Note: the PDK is modified. The flow below ran on ASAP7 with modified .lib files, in which the cells' delays, pin capacitances and power were randomly rescaled. The results are therefore not those of the original ASAP7. The other PDK files (.lef, .gds, wire RC) are unchanged.

===== src/rtl/bin_decimal_display.sv =====
// Iterative binary-to-BCD converter (shift-and-add-3, one bit per clock) driving
// DIGITS seven-segment displays with leading-zero blanking and overflow dashes.

module bin_decimal_display_seg #(
    parameter int SEG_ACTIVE_LOW = 1
) (
    input  logic [3:0] digit,
    input  logic       blank,
    input  logic       dash,
    output logic [6:0] seg
);
    logic [6:0] pat;

    always_comb begin
        pat = 7'h00;
        case (digit)
            4'd0: pat = 7'h3F;
            4'd1: pat = 7'h06;
            4'd2: pat = 7'h5B;
            4'd3: pat = 7'h4F;
            4'd4: pat = 7'h66;
            4'd5: pat = 7'h6D;
            4'd6: pat = 7'h7D;
            4'd7: pat = 7'h07;
            4'd8: pat = 7'h7F;
            4'd9: pat = 7'h6F;
            default: pat = 7'h00;
        endcase
        // Overflow dash wins over blanking.
        if (dash)
            pat = 7'h40;
        else if (blank)
            pat = 7'h00;
        seg = (SEG_ACTIVE_LOW != 0) ? ~pat : pat;
    end
endmodule

module bin_decimal_display #(
    parameter int BIN_WIDTH      = 20,
    parameter int DIGITS         = 6,
    parameter int SEG_ACTIVE_LOW = 1
) (
    input  logic                   i_clk,
    input  logic                   i_rst_n,
    input  logic                   i_valid,
    input  logic [BIN_WIDTH-1:0]   i_bin,
    input  logic                   i_lzb,
    output logic                   o_ready,
    output logic                   o_done,
    output logic [4*DIGITS-1:0]    o_bcd,
    output logic [7*DIGITS-1:0]    o_seg,
    output logic                   o_overflow
);
    localparam int SW = 4 * DIGITS;
    localparam int CW = $clog2(BIN_WIDTH);
    localparam logic [7*DIGITS-1:0] SEG_BLANK = {(7*DIGITS){SEG_ACTIVE_LOW != 0}};

    typedef enum logic [1:0] {IDLE, SHIFT, LATCH} state_t;

    state_t               state_q, state_d;
    logic [BIN_WIDTH-1:0] shift_q;
    logic [SW-1:0]        scratch_q;
    logic [SW-1:0]        adj;
    logic [CW-1:0]        cnt_q;
    logic                 ovf_q;
    logic                 lzb_q;
    logic [DIGITS-1:0]    blank;
    logic                 zero_run;
    logic [7*DIGITS-1:0]  seg_nxt;

    // Per-digit add-3 correction and segment encoding.
    for (genvar d = 0; d < DIGITS; d++) begin : g_digit
        assign adj[4*d +: 4] = (scratch_q[4*d +: 4] >= 4'd5) ? scratch_q[4*d +: 4] + 4'd3
                                                             : scratch_q[4*d +: 4];
        bin_decimal_display_seg #(.SEG_ACTIVE_LOW(SEG_ACTIVE_LOW)) u_seg (
            .digit (scratch_q[4*d +: 4]),
            .blank (blank[d]),
            .dash  (ovf_q),
            .seg   (seg_nxt[7*d +: 7])
        );
    end

    // A digit blanks only while every digit above it is also zero; digit 0 always shows.
    always_comb begin
        blank    = '0;
        zero_run = 1'b1;
        for (int d = DIGITS - 1; d >= 0; d--) begin
            zero_run = zero_run && (scratch_q[4*d +: 4] == 4'd0);
            blank[d] = lzb_q && zero_run && (d != 0);
        end
    end

    always_comb begin
        state_d = state_q;
        case (state_q)
            IDLE:    if (i_valid) state_d = SHIFT;
            SHIFT:   if (cnt_q == CW'(BIN_WIDTH - 1)) state_d = LATCH;
            LATCH:   state_d = IDLE;
            default: state_d = IDLE;
        endcase
    end

    assign o_ready = (state_q == IDLE);

    always_ff @(posedge i_clk) begin
        if (!i_rst_n) begin
            state_q    <= IDLE;
            shift_q    <= '0;
            scratch_q  <= '0;
            cnt_q      <= '0;
            ovf_q      <= 1'b0;
            lzb_q      <= 1'b0;
            o_done     <= 1'b0;
            o_bcd      <= '0;
            o_seg      <= SEG_BLANK;
            o_overflow <= 1'b0;
        end else begin
            state_q <= state_d;
            o_done  <= 1'b0;
            case (state_q)
                IDLE: if (i_valid) begin
                    shift_q   <= i_bin;
                    scratch_q <= '0;
                    cnt_q     <= '0;
                    ovf_q     <= 1'b0;
                    lzb_q     <= i_lzb;
                end
                SHIFT: begin
                    // A set bit 3 in the corrected top digit would be shifted out.
                    if (adj[SW-1]) ovf_q <= 1'b1;
                    scratch_q <= {adj[SW-2:0], shift_q[BIN_WIDTH-1]};
                    shift_q   <= {shift_q[BIN_WIDTH-2:0], 1'b0};
                    cnt_q     <= cnt_q + 1'b1;
                end
                LATCH: begin
                    o_bcd      <= scratch_q;
                    o_overflow <= ovf_q;
                    o_seg      <= seg_nxt;
                    o_done     <= 1'b1;
                end
                default: ;
            endcase
        end
    end
endmodule


===== config.mk =====
export PLATFORM = asap7
export DESIGN_NAME = bin_decimal_display
export DESIGN_NICKNAME = d
export VERILOG_FILES = /design/src/rtl/bin_decimal_display.sv
export SDC_FILE = /design/constraint.sdc
export NUM_CORES = 1
export LEC_CHECK = 0
export BUFFER_PORTS_ARGS = -buffer_cell BUFx2_ASAP7_75t_R
export CAP_MARGIN = 0
export CORE_AREA = 1 1 16.3 16.5
export CORNER = TC
export CTS_CLUSTER_DIAMETER = 25
export DETAILED_ROUTE_END_ITERATION = 8
export DIE_AREA = 0 0 17.3 17.5
export PLACE_DENSITY = 0.71
export SYNTH_ARGS = -nofsm -noshare
export SYNTH_HDL_FRONTEND = slang
export SYNTH_SLANG_ARGS = --single-unit
export TC_NLDM_LIB_FILES = /design/modified/asap7sc7p5t_AO_RVT_TT_nldm_211120.lib /design/modified/asap7sc7p5t_INVBUF_RVT_TT_nldm_220122.lib /design/modified/asap7sc7p5t_OA_RVT_TT_nldm_211120.lib /design/modified/asap7sc7p5t_SIMPLE_RVT_TT_nldm_211120.lib /design/modified/asap7sc7p5t_SEQ_RVT_TT_nldm_220123.lib

===== constraint.sdc =====
# times in ps, capacitances in fF
create_clock -name i_clk -period 390 [get_ports i_clk]
set_input_delay 78 -clock i_clk [delete_from_list [all_inputs] [get_ports i_clk]]
set_output_delay 78 -clock i_clk [all_outputs]
set_load 2 [all_outputs]

===== asap7_excerpts/config.mk =====
# From asap7/config.mk (excerpt)
# A value set with ?= is a default, which the design's own settings replace.
export DONT_USE_CELLS          = *x1p*_ASAP7* *xp*_ASAP7*
export DONT_USE_CELLS          += SDF* ICG*
export MIN_ROUTING_LAYER       ?= M2
export MIN_CLK_ROUTING_LAYER   ?= M4
export MAX_ROUTING_LAYER       ?= M7

===== asap7_excerpts/tech.lef =====
# From asap7/lef/asap7_tech_1x_201209.lef (excerpt)
LAYER M2
  TYPE ROUTING ;
  DIRECTION HORIZONTAL ;
  WIDTH 0.018 ;
  PITCH 0.045 0.036 ;
END M2
LAYER M3
  TYPE ROUTING ;
  DIRECTION VERTICAL ;
  PITCH 0.036 ;
  WIDTH 0.018 ;
END M3
LAYER M4
  TYPE ROUTING ;
  DIRECTION HORIZONTAL ;
  PITCH 0.048 ;
  WIDTH 0.024 ;
END M4
LAYER M5
  TYPE ROUTING ;
  DIRECTION VERTICAL ;
  PITCH 0.048 ;
  WIDTH 0.024 ;
END M5
LAYER M6
  TYPE ROUTING ;
  DIRECTION HORIZONTAL ;
  PITCH 0.064 ;
  WIDTH 0.032 ;
END M6
LAYER M7
  TYPE ROUTING ;
  DIRECTION VERTICAL ;
  PITCH 0.064 ;
  WIDTH 0.032 ;
  TYPE ROUTING ;
  DIRECTION VERTICAL ;
END M7
# From asap7/lef/asap7sc7p5t_28_R_1x_220121a.lef (excerpt)
SITE asap7sc7p5t
  CLASS CORE ;
  SIZE 0.054 BY 0.270 ;
END asap7sc7p5t

===== asap7_excerpts/setRC.tcl =====
# From asap7/setRC.tcl (excerpt)
# kohm/um and fF/um, for estimates until the routed wires are extracted.
set_layer_rc -layer M2 -resistance 4.62311E-02 -capacitance 1.84542E-01
set_layer_rc -layer M3 -resistance 3.63251E-02 -capacitance 1.53955E-01
set_layer_rc -layer M4 -resistance 2.03083E-02 -capacitance 1.89434E-01
set_layer_rc -layer M5 -resistance 1.93005E-02 -capacitance 1.71593E-01
set_layer_rc -layer M6 -resistance 1.18619E-02 -capacitance 1.76146E-01
set_layer_rc -layer M7 -resistance 1.25311E-02 -capacitance 1.47030E-01
set_wire_rc -signal -resistance 3.23151E-02 -capacitance 1.73323E-01
set_wire_rc -clock -resistance 5.13971E-02 -capacitance 1.44549E-01

===== asap7_excerpts/modified/cells.lib =====
/* modified .lib: these are not the original PDK's values */
/* An excerpt, not the whole library; the values are the modified ones that the flow read. Cells:
   for some kinds of gate, the type with the most instances after synthesis of the first run. Some
   cells of the worst setup path after synthesis of the first run are included. Delay tables are
   given for some arcs of that path, cut to the rows and columns near its slews and loads. Of an
   arc's conditions, only those that set its delay on the path are kept. The other tables are
   samples, cut to their first index points. Units and nominal conditions, the same in each file,
   are given once. Other cells, attributes and tables are omitted. */
/* /design/modified/asap7sc7p5t_AO_RVT_TT_nldm_211120.lib (modified) */
library (asap7sc7p5t_AO_RVT_TT_nldm_211120) {
  delay_model : table_lookup;
  capacitive_load_unit (1,ff);
  leakage_power_unit : "1pW";
  time_unit : "1ps";
  voltage_unit : "1V";
  nom_voltage : 0.7;
  lu_table_template (delay_template_7x7_x1) {
    variable_1 : input_net_transition;
    variable_2 : total_output_net_capacitance;
  }
  power_lut_template (power_template_7x7_x1) {
    variable_1 : input_transition_time;
    variable_2 : total_output_net_capacitance;
  }
  cell (AO21x1_ASAP7_75t_R) {
    area : 0.08748;
    leakage_power () {
      value : 168.653;
    }
    pin (Y) {
      direction : output;
      function : "(A1 * A2) + (B)";
      timing () {
        related_pin : "A1";
        timing_sense : positive_unate;
        timing_type : combinational;
        cell_rise (delay_template_7x7_x1) {
          index_1 ("5, 10");
          index_2 ("0.72, 1.44, 2.88");
          values ( \
            "15.8188, 18.9236, 24.5654", \
            "16.8699, 19.9732, 25.6098" \
          );
        }
      }
      internal_power () {
        related_pin : "B";
        when : "(!A1 * !A2)";
        rise_power (power_template_7x7_x1) {
          index_1 ("5, 10, 20");
          index_2 ("0.72, 1.44, 2.88");
          values ( \
            "0.0606432, 0.0630756, 0.065067", \
            "0.0581472, 0.0604422, 0.0625068", \
            "0.0557016, 0.0576358, 0.0602412" \
          );
        }
      }
    }
    pin (A1) {
      direction : input;
      capacitance : 0.606067;
    }
    pin (A2) {
      direction : input;
      capacitance : 0.621322;
    }
    pin (B) {
      direction : input;
      capacitance : 0.622103;
    }
  }
}
/* /design/modified/asap7sc7p5t_INVBUF_RVT_TT_nldm_220122.lib (modified) */
library (asap7sc7p5t_INVBUF_RVT_TT_nldm_211120) {
  lu_table_template (delay_template_7x7_x1) {
    variable_1 : input_net_transition;
    variable_2 : total_output_net_capacitance;
  }
  cell (BUFx2_ASAP7_75t_R) {
    area : 0.0729;
    leakage_power () {
      value : 279.673;
    }
    pin (Y) {
      direction : output;
      function : "A";
    }
    pin (A) {
      direction : input;
      capacitance : 0.694563;
    }
  }
  cell (BUFx3_ASAP7_75t_R) {
    area : 0.08748;
    pin (Y) {
      direction : output;
      function : "A";
      timing () {
        related_pin : "A";
        timing_sense : positive_unate;
        timing_type : combinational;
        cell_fall (delay_template_7x7_x1) {
          index_1 ("10, 20, 40");
          index_2 ("5.76, 11.52");
          values ( \
            "31.3774, 39.9851", \
            "36.0849, 44.4742", \
            "44.3991, 53.0387" \
          );
        }
      }
    }
    pin (A) {
      direction : input;
      capacitance : 0.818467;
    }
  }
  cell (INVx1_ASAP7_75t_R) {
    area : 0.04374;
    leakage_power () {
      value : 118.688;
    }
    pin (Y) {
      direction : output;
      function : "!A";
      timing () {
        related_pin : "A";
        timing_sense : negative_unate;
        timing_type : combinational;
        cell_fall (delay_template_7x7_x1) {
          index_1 ("5, 10, 20");
          index_2 ("2.88, 5.76, 11.52");
          values ( \
            "17.7862, 30.4962, 55.9539", \
            "20.178, 32.8429, 58.155", \
            "25.0263, 37.6679, 63.1026" \
          );
        }
      }
    }
    pin (A) {
      direction : input;
      capacitance : 0.793508;
    }
  }
}
/* /design/modified/asap7sc7p5t_OA_RVT_TT_nldm_211120.lib (modified) */
library (asap7sc7p5t_OA_RVT_TT_nldm_211120) {
  lu_table_template (delay_template_7x7_x1) {
    variable_1 : input_net_transition;
    variable_2 : total_output_net_capacitance;
  }
  power_lut_template (power_template_7x7_x1) {
    variable_1 : input_transition_time;
    variable_2 : total_output_net_capacitance;
  }
  cell (OA211x2_ASAP7_75t_R) {
    area : 0.11664;
    leakage_power () {
      value : 449.987;
    }
    pin (Y) {
      direction : output;
      function : "(A1 * B * C) + (A2 * B * C)";
      timing () {
        related_pin : "C";
        timing_sense : positive_unate;
        timing_type : combinational;
        when : "(A1 * A2 * B)";
        cell_fall (delay_template_7x7_x1) {
          index_1 ("10, 20, 40, 80");
          index_2 ("1.44, 2.88, 5.76");
          values ( \
            "61.4502, 67.935, 78.1747", \
            "66.9454, 73.4232, 83.6154", \
            "79.1407, 85.6089, 95.8636", \
            "101.905, 108.479, 118.752" \
          );
        }
      }
      internal_power () {
        related_pin : "C";
        when : "(!A1 * A2 * B)";
        rise_power (power_template_7x7_x1) {
          index_1 ("5, 10");
          index_2 ("1.44, 2.88, 5.76");
          values ( \
            "0.135014, 0.139449, 0.145115", \
            "0.1336, 0.138134, 0.14419" \
          );
        }
      }
    }
    pin (A1) {
      direction : input;
      capacitance : 0.624758;
    }
    pin (A2) {
      direction : input;
      capacitance : 0.661642;
    }
    pin (B) {
      direction : input;
      capacitance : 0.504079;
    }
    pin (C) {
      direction : input;
      capacitance : 0.517701;
    }
  }
  cell (OA33x2_ASAP7_75t_R) {
    area : 0.1458;
    pin (Y) {
      direction : output;
      function : "(A1 * B1) + (A1 * B2) + (A1 * B3) + (A2 * B1) + (A2 * B2) + (A2 * B3) + (A3 * B1) + (A3 * B2) + (A3 * B3)";
      timing () {
        related_pin : "B1";
        timing_sense : positive_unate;
        timing_type : combinational;
        when : "(A1 * !A2 * !A3 * !B2 * !B3)";
        cell_fall (delay_template_7x7_x1) {
          index_1 ("20, 40, 80");
          index_2 ("5.76, 11.52, 23.04");
          values ( \
            "82.9853, 101.669, 134.026", \
            "88.7775, 107.467, 139.835", \
            "99.3596, 118.269, 150.813" \
          );
        }
      }
    }
    pin (A1) {
      direction : input;
      capacitance : 0.660164;
    }
    pin (A2) {
      direction : input;
      capacitance : 0.621862;
    }
    pin (A3) {
      direction : input;
      capacitance : 0.704564;
    }
    pin (B1) {
      direction : input;
      capacitance : 0.702543;
    }
    pin (B2) {
      direction : input;
      capacitance : 0.677731;
    }
    pin (B3) {
      direction : input;
      capacitance : 0.748887;
    }
  }
}
/* /design/modified/asap7sc7p5t_SIMPLE_RVT_TT_nldm_211120.lib (modified) */
library (asap7sc7p5t_SIMPLE_RVT_TT_nldm_211120) {
  lu_table_template (delay_template_7x7_x1) {
    variable_1 : input_net_transition;
    variable_2 : total_output_net_capacitance;
  }
  cell (AND3x1_ASAP7_75t_R) {
    area : 0.08748;
    leakage_power () {
      value : 178.345;
    }
    pin (Y) {
      direction : output;
      function : "(A * B * C)";
      timing () {
        related_pin : "A";
        timing_sense : positive_unate;
        timing_type : combinational;
        cell_rise (delay_template_7x7_x1) {
          index_1 ("5, 10");
          index_2 ("0.72, 1.44");
          values ( \
            "26.5029, 31.0796", \
            "28.0708, 32.7047" \
          );
        }
      }
    }
    pin (A) {
      direction : input;
      capacitance : 0.737194;
    }
    pin (B) {
      direction : input;
      capacitance : 0.691269;
    }
    pin (C) {
      direction : input;
      capacitance : 0.690362;
    }
  }
  cell (NAND2x1_ASAP7_75t_R) {
    area : 0.08748;
    leakage_power () {
      value : 118.606;
    }
    pin (Y) {
      direction : output;
      function : "(!A) + (!B)";
    }
    pin (A) {
      direction : input;
      capacitance : 1.16842;
    }
    pin (B) {
      direction : input;
      capacitance : 1.16859;
    }
  }
  cell (NAND2x2_ASAP7_75t_R) {
    area : 0.1458;
    pin (Y) {
      direction : output;
      function : "(!A) + (!B)";
      timing () {
        related_pin : "A";
        timing_sense : negative_unate;
        timing_type : combinational;
        cell_rise (delay_template_7x7_x1) {
          index_1 ("20, 40, 80");
          index_2 ("2.88, 5.76");
          values ( \
            "27.8481, 36.5585", \
            "37.6723, 47.8083", \
            "51.6751, 65.331" \
          );
        }
      }
      timing () {
        related_pin : "B";
        timing_sense : negative_unate;
        timing_type : combinational;
        cell_fall (delay_template_7x7_x1) {
          index_1 ("40, 80");
          index_2 ("1.44, 2.88");
          values ( \
            "19.4323, 25.4288", \
            "24.1194, 32.1292" \
          );
        }
      }
    }
    pin (A) {
      direction : input;
      capacitance : 2.26802;
    }
    pin (B) {
      direction : input;
      capacitance : 2.40663;
    }
  }
  cell (NOR2x1_ASAP7_75t_R) {
    area : 0.08748;
    leakage_power () {
      value : 235.52;
    }
    pin (Y) {
      direction : output;
      function : "(!A * !B)";
      timing () {
        related_pin : "A";
        timing_sense : negative_unate;
        timing_type : combinational;
        cell_rise (delay_template_7x7_x1) {
          index_1 ("5, 10");
          index_2 ("0.72, 1.44");
          values ( \
            "8.45149, 11.0064", \
            "9.82071, 12.3957" \
          );
        }
      }
    }
    pin (A) {
      direction : input;
      capacitance : 1.14155;
    }
    pin (B) {
      direction : input;
      capacitance : 1.15959;
    }
  }
  cell (OR3x1_ASAP7_75t_R) {
    area : 0.08748;
    leakage_power () {
      value : 189.67;
    }
    pin (Y) {
      direction : output;
      function : "(A) + (B) + (C)";
      timing () {
        related_pin : "B";
        timing_sense : positive_unate;
        timing_type : combinational;
        cell_fall (delay_template_7x7_x1) {
          index_1 ("10, 20, 40");
          index_2 ("0.72, 1.44");
          values ( \
            "37.4275, 42.1246", \
            "40.5656, 45.2647", \
            "46.4348, 51.1911" \
          );
        }
      }
    }
    pin (A) {
      direction : input;
      capacitance : 0.579679;
    }
    pin (B) {
      direction : input;
      capacitance : 0.542001;
    }
    pin (C) {
      direction : input;
      capacitance : 0.542281;
    }
  }
  cell (XNOR2x2_ASAP7_75t_R) {
    area : 0.16038;
    leakage_power () {
      value : 515.651;
    }
    pin (Y) {
      direction : output;
      function : "(A * B) + (!A * !B)";
      timing () {
        related_pin : "A";
        timing_sense : positive_unate;
        timing_type : combinational;
        when : "B";
        cell_rise (delay_template_7x7_x1) {
          index_1 ("5, 10, 20");
          index_2 ("1.44, 2.88");
          values ( \
            "36.4209, 42.5674", \
            "38.3412, 44.4869", \
            "42.0802, 48.2056" \
          );
        }
      }
    }
    pin (A) {
      direction : input;
      capacitance : 1.04074;
    }
    pin (B) {
      direction : input;
      capacitance : 1.00617;
    }
  }
}
/* /design/modified/asap7sc7p5t_SEQ_RVT_TT_nldm_220123.lib (modified) */
library (asap7sc7p5t_SEQ_RVT_TT_nldm_220123) {
  lu_table_template (delay_template_7x7) {
    variable_1 : input_net_transition;
    variable_2 : total_output_net_capacitance;
  }
  power_lut_template (passive_power_template_7x1) {
    variable_1 : input_transition_time;
  }
  cell (DFFHQNx1_ASAP7_75t_R) {
    area : 0.2916;
    leakage_power () {
      value : 578.937;
    }
    pin (QN) {
      direction : output;
      function : "IQN";
      timing () {
        related_pin : "CLK";
        timing_sense : non_unate;
        timing_type : rising_edge;
        cell_rise (delay_template_7x7) {
          index_1 ("5, 10, 20");
          index_2 ("0.72, 1.44");
          values ( \
            "46.8856, 51.7585", \
            "48.6113, 53.4897", \
            "51.8696, 56.7494" \
          );
        }
      }
    }
    pin (CLK) {
      direction : input;
      capacitance : 0.531704;
      internal_power () {
        when : "(!D * !QN)";
        fall_power (passive_power_template_7x1) {
          index_1 ("5, 10, 20");
          values ( \
            "0.464808, 0.462028, 0.45725" \
          );
        }
      }
    }
    pin (D) {
      direction : input;
      capacitance : 0.625881;
    }
    ff (IQN,IQNN) {
      clocked_on : "CLK";
      next_state : "!D";
    }
  }
}

# results with the modified .lib
# The excerpt's cells in the synthesized netlist of the first run
# cell n area_um2
set synth_cell_usage {}
lappend synth_cell_usage {DFFHQNx1 163 47.531}
lappend synth_cell_usage {INVx1 134 5.861}
lappend synth_cell_usage {AO21x1 82 7.173}
lappend synth_cell_usage {NAND2x1 69 6.036}
lappend synth_cell_usage {OA211x2 65 7.582}
lappend synth_cell_usage {OR3x1 48 4.199}
lappend synth_cell_usage {BUFx2 48 3.499}
lappend synth_cell_usage {AND3x1 27 2.362}
lappend synth_cell_usage {NOR2x1 14 1.225}
lappend synth_cell_usage {XNOR2x2 8 1.283}
lappend synth_cell_usage {BUFx3 5 0.437}
lappend synth_cell_usage {NAND2x2 4 0.583}
lappend synth_cell_usage {OA33x2 3 0.437}
lappend synth_cell_usage {{other types (22)} 187 22.001}
lappend synth_cell_usage {{all cells} 857 110.210}

# Slew, load and delay along the worst setup path after synthesis of the first run
# OpenSTA, ideal clock, no wires.
dict set report synth_launch {
  path_kind {input to register}
  input_arrival_ps 78.0
}
# cell arc edge_in_out in_slew_ps load_cap_fF arc_delay_ps
set synth_path_arcs {}
lappend synth_path_arcs {INVx1 A->Y rise->fall 0.0 4.15 21.0}
lappend synth_path_arcs {OR3x1 B->Y fall->fall 39.7 0.82 47.0}
lappend synth_path_arcs {BUFx3 A->Y fall->fall 17.3 6.55 36.0}
lappend synth_path_arcs {OA33x2 B1->Y fall->fall 24.8 7.38 89.6}
lappend synth_path_arcs {NAND2x2 A->Y fall->rise 59.1 4.53 51.2}
lappend synth_path_arcs {NAND2x2 B->Y rise->fall 56.3 2.46 26.2}
lappend synth_path_arcs {OA211x2 C->Y fall->fall 31.4 0.62 70.2}
dict set report synth_path_end {
  arrival_ps 419.2
  t_required_ps 381.3
  setup_slack_ps -37.9
}

# results with the modified .lib
==> results_dict.tcl, run 1 <==
set metrics [dict create \
    ys_seq_elements 163 \
    grt_pass1_vias 7420 \
    numCtsBuffers 17 \
    drc 0 \
    layout-drive-gt1-share 0.4183 \
    die_height_um 17.50 \
    finalPower_mw 0.9379 \
    clock_power_share 0.455 \
    core_um2 234.4 \
    synthXorXnorAreaFrac 0.01164 \
    root_buffer "BUFx4" \
    leakagePower_nw 326.7 \
    die_w_um 17.30 \
    hold_path_class "in2reg" \
    drtIter0Drc 150 \
    grt_pass1_wl_mm 3.587 \
    cp-end-kind "register" \
    period_needed_ps 433.0 \
    vdd_drop_max_mv 2.892 \
    via_per_inst 7.014 \
    rows 57 \
    grt_overflow 0 \
    cts_tree "done" \
    finalMaxSlewViolations 0 \
    p_per_area_nw_per_um2 6860 \
    seq_power_share 0.441 \
    worst_pin_slew_ps 107.9 \
    switchingPower_mw 0.3002 \
    synth_cell_type_count 35 \
    setup_viol 40 \
    preCtsSetupSlack_ps -77.13 \
    wl_per_cell_um 1.966 \
    hold_viol_final 0 \
    final-seq-area_um2 47.55 \
    dr.pass1.iters 4 \
    rsz0062_at_grt "yes" \
    dieArea_um2 302.8 \
    timing.final.crit_share 1.110 \
    hpwl_mm 1.639 \
    cts_sinks 163 \
    clock_latency_ps 128 \
    syn-num-nets 881 \
    dr_wl_m4_um 226 \
    synth_fa_ha_area_frac 0 \
    synth_flop_cell "DFFHQNx1" \
    synth-compound-area-share 0.2813 \
    diodes 0 \
    p_int_mw 0.6374 \
    r2r_start "state_q[0]" \
    synth-simple-area-share 0.1816 \
    fillCellCount 1191 \
    layout.nets 1070 \
    wl_m2_um 894 \
    hold_start "i_valid" \
    setup_ws_ps -42.96 \
    worst-r2r-cell-count 7 \
    crit_arrival_ps 550 \
    gp_congestion 0.5795 \
    skew_ps 9.641 \
    syn_inst 857 \
    via_count 8228 \
    ant_nets 0 \
    dr_wl_m3_mm 1.122 \
    port-buffer-count 92 \
    ys_seq_area_frac 0.4313 \
    violations "setup timing" \
    groute.usage.overall 0.09055 \
    critPathRequiredTime_ps 507 \
    critical_path_class "reg2reg" \
    multiInputGateArea_um2 53.14 \
    cts.clk_slew.worst_paths_ps 25 \
    timing.hold.ws_ps 18.56 \
    clock_path_buffers 2 \
    syn-cell-area_um2 110.2 \
    avgSynthCellArea_um2 0.1286 \
    swShare 0.3201 \
    start_util 0.4703 \
    slew_headroom 0.6628 \
    drv_cap 0 \
    status "complete, but fails checks" \
    area_growth_pct 24.06 \
    worstPathMaxFanout 6 \
    synth_comb_area_leader "compound AO/OA/AOI/OAI gates" \
    max_freq_mhz 2310 \
    reg2reg_slack_ps -43 \
    startpoint "state_q[0]" \
    synth-async-reset-ratio 0 \
    ys.warnings.count 1 \
    num_io_pins 93 \
    pwr-share-comb 0.104 \
    grt_max_degree 43 \
    setup.worst_path.start_class "register" \
    h-tree-depth 4 \
    routed_wl_mm 2.306 \
]
-- worst min-delay path by stage --
| stage | end | slack [ps] | depth (start not counted) |
|---|---|---|---|
| after floorplan | o_seg[10] | 52 | 1 |
| after global placement | o_seg[9] | 53 | 1 |
| after detailed placement | o_seg[8] | 54 | 1 |
| after CTS | lzb_q | 2 | 2 |
| after global routing | state_q[0] | 12 | 3 |
| final | state_q[0] | 19 | 3 |
-- power groups by stage --
stage               sequential [mW]  clock [mW]  combinational, mW
floorplan                     0.430           0             0.0614
global placement              0.430           0             0.0808
detailed placement            0.430           0             0.0814
CTS                           0.414       0.430             0.0869
global route                  0.414       0.445              0.102
finish                        0.414       0.427             0.0975
-- synthesized netlist by cell type, types with 9 or more instances --
cell / number / share of area
NOR2x1: 14 / 0.011
OA21x2: 30 / 0.028
AND4x1: 10 / 0.0093
AOI22x1: 9 / 0.012
AOI21x1: 11 / 0.012
OA211x2: 65 / 0.069
DFFHQNx1: 163 / 0.43
NAND2x1: 69 / 0.055
OR4x1: 9 / 0.0083
AND3x1: 27 / 0.021
OR3x1: 48 / 0.038
AOI211x1: 19 / 0.030
OR2x2: 14 / 0.011
OAI21x1: 11 / 0.012
AND2x2: 24 / 0.019
AO21x1: 82 / 0.065
BUFx2: 48 / 0.032
AO32x1: 11 / 0.012
INVx1: 134 / 0.053
-- worst max-delay path, cell delays in order (launching register included) --
cell	delay (ps)
DFFHQNx1	73
INVx2	31
OA21x2	72
BUFx3	45
OA31x2	51
BUFx3	33
OR4x1	54
OA211x2	63
-- per-stage QoR --
stage | utilization | std cells | instance area [µm²] | setup TNS, ps
2_1_floorplan | - | 857 | 110.6 | -215.4
3_3_place_gp | 0.5387 | 1115 | 126.2 | -3167
3_5_place_dp | 0.5387 | 1115 | 126.2 | -3350
4_1_cts | 0.5742 | 1162 | 134.6 | -592.5
5_1_grt | 0.5834 | 1173 | 136.7 | -1088
6_report | 0.5834 | 1173 | 136.7 | -642.7
-- timing repair --
action,CTS,global route
pin swaps,27,27
setup buffers,12,9
endpoints found under the hold margin,1,1
hold buffers,2,1
setup endpoints to repair,111,85
resized for setup,38,22
gates cloned,2,3
-- logic make-up after synthesis --
family / Yosys count
AO/OA/AOI/OAI: 269
flip-flops: 163
AND/OR/NAND/NOR: 222
buffers and inverters: 195
XOR/XNOR: 8
-- area by class of cell --
cell class,count,share of cell area
timing repair buffer,223,0.1512
tap,114,0.02431
multi-input combinational,500,0.3887
sequential,163,0.3477
clock inverter,10,0.007038
inverter,141,0.04745
clock buffer,22,0.03359
-- layout by cell type (no fill, tap or decap), drive strengths merged, types with 3 or more instances in the layout --
cell type    n
BUF        245
AOI211      19
AO22         6
INV        151
OR3         48
DFFHQN     163
AO21        82
OAI21       11
AOI21       11
NOR2        14
AND4        10
AOI22        9
AND2        24
NAND2       73
OR2         14
OA33         3
XNOR2        8
AND3        27
AO32        11
OA211       65
OA22         6
OAI22        8
OR4          9
OA21        31
-- routing by layer --
| layer | share of wire | track usage |
|---|---|---|
| M5 | 0.026 | 0.02387 |
| M2 | 0.39 | 0.2119 |
| M4 | 0.098 | 0.02848 |
| M6 | 0 | 0 |
| M3 | 0.49 | 0.1779 |
| M7 | 0 | 0 |
(Power assumes the default switching activity.)
==> inputs of run 2 (changes only) <==
--- a/config.mk
+++ b/config.mk
@@ -7,13 +7,15 @@
 export LEC_CHECK = 0
 export BUFFER_PORTS_ARGS = -buffer_cell BUFx2_ASAP7_75t_R
 export CAP_MARGIN = 0
-export CORE_AREA = 1 1 16.3 16.5
+export CORE_AREA = 1 1 15.7 15.9
 export CORNER = TC
 export CTS_CLUSTER_DIAMETER = 25
 export DETAILED_ROUTE_END_ITERATION = 8
-export DIE_AREA = 0 0 17.3 17.5
+export DIE_AREA = 0 0 16.7 16.9
 export PLACE_DENSITY = 0.71
 export SYNTH_ARGS = -nofsm -noshare
 export SYNTH_HDL_FRONTEND = slang
+export SYNTH_HIERARCHICAL = 1
+export SYNTH_MINIMUM_KEEP_SIZE = 0
 export SYNTH_SLANG_ARGS = --single-unit
 export TC_NLDM_LIB_FILES = /design/modified/asap7sc7p5t_AO_RVT_TT_nldm_211120.lib /design/modified/asap7sc7p5t_INVBUF_RVT_TT_nldm_220122.lib /design/modified/asap7sc7p5t_OA_RVT_TT_nldm_211120.lib /design/modified/asap7sc7p5t_SIMPLE_RVT_TT_nldm_211120.lib /design/modified/asap7sc7p5t_SEQ_RVT_TT_nldm_220123.lib
# results with the modified .lib
==> run 2 against run 1 <==
The run now ends clean; combinational power fell by 6.7%; via count fell by 5.8%; global-route usage fell by 0.27 points; final cell count fell by 6.1%; worst setup slack improved by 55 ps; clock skew fell by 2.4 ps; fmax rose by 15%; largest cell class unchanged.
==> results_dict.tcl, run 2 <==
set metrics [dict create \
    area_growth_pct 14.95 \
    vdd_drop_max_mv 2.904 \
    wl_per_cell_um 1.844 \
    swShare 0.3219 \
    drtIter0Drc 189 \
    clock_path_buffers 2 \
    layout_commonest_cell "AO21x1" \
    via_count 7753 \
    diodes 0 \
    die_height_um 16.90 \
    synth_comb_area_leader "compound AO/OA/AOI/OAI gates" \
    max_freq_mhz 2648 \
    critPathRequiredTime_ps 312 \
    h-tree-depth 4 \
    drv_cap 0 \
    setup.worst_path.start_class "register" \
    ys.warnings.count 38 \
    dieArea_um2 282.2 \
    worstPathMaxFanout 3 \
    yosysTopAreaCell "DFFHQNx1" \
    die_w_um 16.70 \
    synth_area_leaders "DFFHQNx1 (35%), AO21x1 (17%), INVx1 (5.9%)" \
    cts_sinks 121 \
    grt_pass1_wl_mm 3.298 \
    finalInstanceArea_um2 116.5 \
    switchingPower_mw 0.2489 \
    synth-async-reset-ratio 0 \
    path_cells "BUFx16f > AND2x2 > BUFx2" \
    hold_path_class "in2reg" \
    p_int_mw 0.5239 \
    placedInstanceArea_um2 110.2 \
    seq_power_share 0.402 \
    fillCellCount 1176 \
    crit_arrival_ps 300 \
    syn_inst 876 \
    layout.nets 1004 \
    grt_pass1_vias 7018 \
    clock_latency_ps 124 \
    critical_path_class "reg2out" \
    cpMaxStageDelayCell "DFFHQNx2" \
    post-route-util 0.5460 \
    worst-path-buf-inv 2 \
    cts.clk_slew.worst_paths_ps 22 \
    worst_pin_slew_ps 155.5 \
    slowest_delay_ps 75 \
    reg.largest.list "o_seg x42, o_bcd x24, scratch_q x24" \
    port-buffer-count 92 \
    critPathTopFamily "flip-flops" \
    synth-simple-area-share 0.1964 \
    drc 0 \
    synthXorXnorAreaFrac 0.01324 \
    grt_max_degree 48 \
    pwr-share-comb 0.118 \
    syn-cell-area_um2 101.3 \
    groute.usage.overall 0.08787 \
    timing.final.crit_share 0.9682 \
    gp_congestion 0.5543 \
    slew_headroom 0.5140 \
    synth_top_area_share 0.3482 \
    start_util 0.4750 \
    ant_nets 0 \
    synth_top_cells_by_count "AO21x1 (192), INVx1 (137), DFFHQNx1 (121)" \
    synth_flop_cell "DFFHQNx1" \
    post-synth-top-count-cell "AO21x1" \
    cp-end-kind "output pin" \
    root_buffer "BUFx4" \
    routed_wl_mm 2.030 \
    setup_viol 0 \
    preCtsSetupSlack_ps 21.20 \
    dr.pass1.iters 4 \
    largest_reg_flops 42 \
    hpwl_mm 1.352 \
    ys_seq_area_frac 0.3482 \
    skew_ps 7.223 \
    synth_fa_ha_area_frac 0 \
    grt_overflow 0 \
    synth-compound-area-share 0.3207 \
    setup_ws_ps 12.40 \
    p_per_area_nw_per_um2 6636 \
    ys_seq_elements 121 \
    largest_register "o_seg" \
    leakagePower_nw 261.8 \
    via_per_inst 7.042 \
    tns_ps 0 \
    num_io_pins 93 \
    final_cell_mix "AO21x1 (192), INVx1 (136), DFFHQNx1 (119)" \
    cts_tree "done" \
    rsz0062_at_grt "no" \
    status "finished, final reports clean" \
    hold_viol_final 0 \
    avgSynthCellArea_um2 0.1157 \
    period_needed_ps 377.6 \
    rows 54 \
    numCtsBuffers 17 \
    synth_cell_type_count 31 \
    finalMaxSlewViolations 0 \
    core_um2 213.4 \
    layout-drive-gt1-share 0.3515 \
    clock_power_share 0.481 \
]
run 2: path summary, 6_finish.rpt:
path	from	end	slack [ps]	depth (start not counted)
setup / recovery	state_q[0]	o_ready	12	3
hold / removal	i_valid	state_q[0]	11	3
setup reg to reg	state_q[0]	scratch_q[6]	14	6
hold reg to reg	cnt_q[4]	cnt_q[4]	67	1
run 2: worst reg2reg max path, stage delays in order (launching register included):
cell and delay, ps:
DFFHQNx2 71, BUFx3 38, INVx2 30, OAI21x1 52, BUFx4f 60, AND2x2 69
AO32x1 39
run 2: power by group through the flow:
stage | logic (mW) | registers [mW] | clock network (mW)
floorplan | 0.0757 | 0.322 | 0
global placement | 0.0855 | 0.323 | 0
detailed placement | 0.0857 | 0.323 | 0
CTS | 0.0910 | 0.310 | 0.375
global route | 0.0959 | 0.311 | 0.388
finish | 0.0910 | 0.310 | 0.372
run 2: through the flow:
stage                     hold WS, ps  total power, mW  instances
after floorplan                 62.74           0.3977        877
after global routing            4.699           0.7945       1101
after detailed placement        65.60           0.4082       1061
final                           10.61           0.7730       1101
after CTS                       2.032           0.7761       1100
after global placement          66.12           0.4080       1061
run 2: what timing repair did:
| action | 4_1_cts | 5_1_grt |
|---|---|---|
| setup endpoints to repair | 1 | 16 |
| setup buffers | 3 | 0 |
| gates cloned | 2 | 0 |
| hold buffers | 2 | 1 |
| gates resized for setup | 4 | 1 |
| endpoints found under the hold margin | 2 | 1 |
| pin swaps | 0 | 0 |
run 2: metal layers:
| metal | up-vias | global-route usage | routed length (µm) |
|---|---|---|---|
| M6 | 0 | 0 | 0 |
| M3 | 385 | 0.1598 | 918 |
| M7 | - | 0 | 0 |
| M4 | 62 | 0.02760 | 198 |
| M1 | 3183 | - | - |
| M2 | 4123 | 0.2193 | 864 |
| M5 | 0 | 0.02386 | 49 |
run 2: cell type report:
| type | count | area [µm²] | area share |
|---|---|---|---|
| multi-input combinational | 542 | 53.74 | 0.4613 |
| sequential | 121 | 35.31 | 0.3031 |
| timing repair buffer | 150 | 12.35 | 0.1060 |
| inverter | 146 | 6.561 | 0.05632 |
| clock buffer | 23 | 4.578 | 0.03930 |
| tap | 108 | 3.149 | 0.02703 |
| clock inverter | 9 | 0.7144 | 0.006133 |
| tie | 2 | 0.08748 | 0.0007509 |
run 2: logic make-up (layout without fill, tap and decap cells):
logic type,Yosys count,in the layout
other,1,2
buffers and inverters,212,328
AO/OA/AOI/OAI,318,318
XOR/XNOR,8,8
AND/OR/NAND/NOR,216,216
flip-flops,121,121
==> inputs of run 3 (changes only) <==
--- a/config.mk
+++ b/config.mk
@@ -5,14 +5,14 @@
 export SDC_FILE = /design/constraint.sdc
 export NUM_CORES = 1
 export LEC_CHECK = 0
-export BUFFER_PORTS_ARGS = -buffer_cell BUFx2_ASAP7_75t_R
 export CAP_MARGIN = 0
-export CORE_AREA = 1 1 15.7 15.9
+export CORE_AREA = 1 1 14.5 14.7
 export CORNER = TC
 export CTS_CLUSTER_DIAMETER = 25
 export DETAILED_ROUTE_END_ITERATION = 8
-export DIE_AREA = 0 0 16.7 16.9
-export PLACE_DENSITY = 0.71
+export DIE_AREA = 0 0 15.5 15.7
+export DONT_BUFFER_PORTS = 1
+export PLACE_DENSITY = 0.77
 export SYNTH_ARGS = -nofsm -noshare
 export SYNTH_HDL_FRONTEND = slang
 export SYNTH_HIERARCHICAL = 1
# results with the modified .lib
==> run 3 against run 2 <==
Critical path depth decreased by 1; die area decreased by 14%; core utilization increased by 5.1 points; clock skew increased by 0.13 ps; worst setup slack improved by 7.5 ps; first-iteration DRC count increased by 12%; clock-buffer cell count increased by 3; via count decreased by 5.3%; hold slack got worse by 3.0 ps; flip-flop and latch count unchanged; fmax increased by 2.0%; routed wire length decreased by 6.0%; critical path type unchanged.
==> results_dict.tcl, run 3 (same netlist as run 2, synthesis figures left out) <==
set metrics [dict create \
    worstPathMaxFanout 10 \
    finalMaxSlewViolations 0 \
    area_growth_pct 6.920 \
    grt_pass1_vias 6748 \
    hpwl_mm 1.283 \
    worst-r2r-cell-count 6 \
    final_cell_mix "AO21x1 (192), INVx1 (136), DFFHQNx1 (119)" \
    num_io_pins 93 \
    worst-path-buf-inv 1 \
    timing.final.crit_share 0.9489 \
    via_per_inst 7.369 \
    routed_wl_mm 1.908 \
    worst_pin_slew_ps 269.1 \
    preCtsSetupSlack_ps 24.69 \
    period_needed_ps 370.1 \
    port-buffer-count 0 \
    rows 50 \
    largest_reg_flops 42 \
    drv_cap 0 \
    layout_commonest_cell "AO21x1" \
    post-route-util 0.5969 \
    wl_per_cell_um 1.916 \
    hold_depth 2 \
    ant_nets 0 \
    vdd_drop_max_mv 2.282 \
    status "finished, final reports clean" \
    multiInputGateArea_um2 53.74 \
    diodes 0 \
    cpMaxStageDelayCell "DFFHQNx2" \
    grt_overflow 0 \
    final-seq-area_um2 35.31 \
    gp_congestion 0.5507 \
    grt_max_degree 65 \
    slew_headroom 0.1592 \
    hold_viol_final 0 \
    groute.usage.overall 0.09738 \
    dr.pass1.iters 4 \
    max_freq_mhz 2702 \
    die_w_um 15.50 \
    cts.clk_slew.worst_paths_ps 22 \
    cts_setup_buffers 0 \
    layout-drive-gt1-share 0.2813 \
    leakagePower_nw 234.4 \
    drc 0 \
    dieArea_um2 243.4 \
    hold_path_class "in2reg" \
    cts_tree "done" \
    path_cells "BUFx3 > AND2x2" \
    reg.largest.list "o_seg x42, o_bcd x24, scratch_q x24" \
    start_util 0.5583 \
    layout.nets 907 \
    cp-end-kind "output pin" \
    tns_ps 0 \
    finalPower_mw 0.7422 \
    critPathTopFamily "flip-flops" \
    setup_ws_ps 19.95 \
    via_count 7340 \
    root_buffer "BUFx4" \
    critPathRequiredTime_ps 312 \
    largest_register "o_seg" \
    skew_ps 7.350 \
    drtIter0Drc 211 \
    cts_sinks 121 \
    setup.worst_path.start_class "register" \
    slowest_delay_ps 78 \
    numCtsBuffers 17 \
    grt_pass1_wl_mm 3.136 \
    critical_path_class "reg2out" \
    rsz0062_at_grt "no" \
    cp.depth 2 \
    setup_viol 0 \
    p_per_area_nw_per_um2 6849 \
    crit_arrival_ps 292 \
    clock_latency_ps 124 \
    fillCellCount 1023 \
    h-tree-depth 4 \
    clock_path_buffers 2 \
    die_height_um 15.70 \
    core_um2 181.5 \
]
==> run 3: changes by cell type in the layout (fill, tap and decap cells not counted), sizes merged <==
cell,change
INV,-3
BUF,-94
==> run 3: cell type report <==
type / instances / area share
sequential: 121 / 0.3259
clock inverter: 6 / 0.004306
timing repair buffer: 53 / 0.04440
clock buffer: 26 / 0.04117
tie: 2 / 0.0008073
tap: 100 / 0.02691
multi-input combinational: 542 / 0.4960
inverter: 146 / 0.06055
==> run 3: worst reg2reg max path, stage by stage (launching register included) <==
cell and delay (ps):
DFFHQNx2 74, INVx2 39, OAI21x1 50, BUFx6f 54, AND2x2 73, AO32x1 38, BUFx2 25
==> run 3: metal layers <==
metal	up-vias	track usage	routed length (µm)
M7	-	0	0
M1	2987	-	-
M5	0	0.02820	55
M2	3866	0.2222	746
M4	62	0.04313	221
M6	0	0	0
M3	425	0.1831	884
==> run 3: per-stage QoR <==
step | std cells | hold slack [ps] | cell area, µm²
floorplan | 877 | 62.74 | 101.4
global placement | 957 | 66.29 | 102.8
detailed placement | 957 | 65.11 | 102.8
CTS | 994 | 0.1888 | 108.2
global route | 996 | 0.7381 | 108.4
finish | 996 | 7.589 | 108.4
==> run 3: where the power goes <==
part / switching, mW / internal [mW]
clock: 0.174 / 0.174
combinational: 0.0536 / 0.0291
sequential: 0.00678 / 0.304
total: 0.235 / 0.507
==> run 3: timing repair <==
item	4_1_cts	5_1_grt
hold buffers	5	2
setup endpoints to repair	0	0
hold endpoints to repair	63	2
==> run 3: final timing paths <==
kind / from / slack, ps / to
worst max register to register: state_q[0] / 22 / shift_q[0]
worst min register to register: cnt_q[4] / 67 / cnt_q[4]
worst max-delay path: state_q[0] / 20 / o_ready
worst min-delay path: i_bin[8] / 8 / shift_q[8]
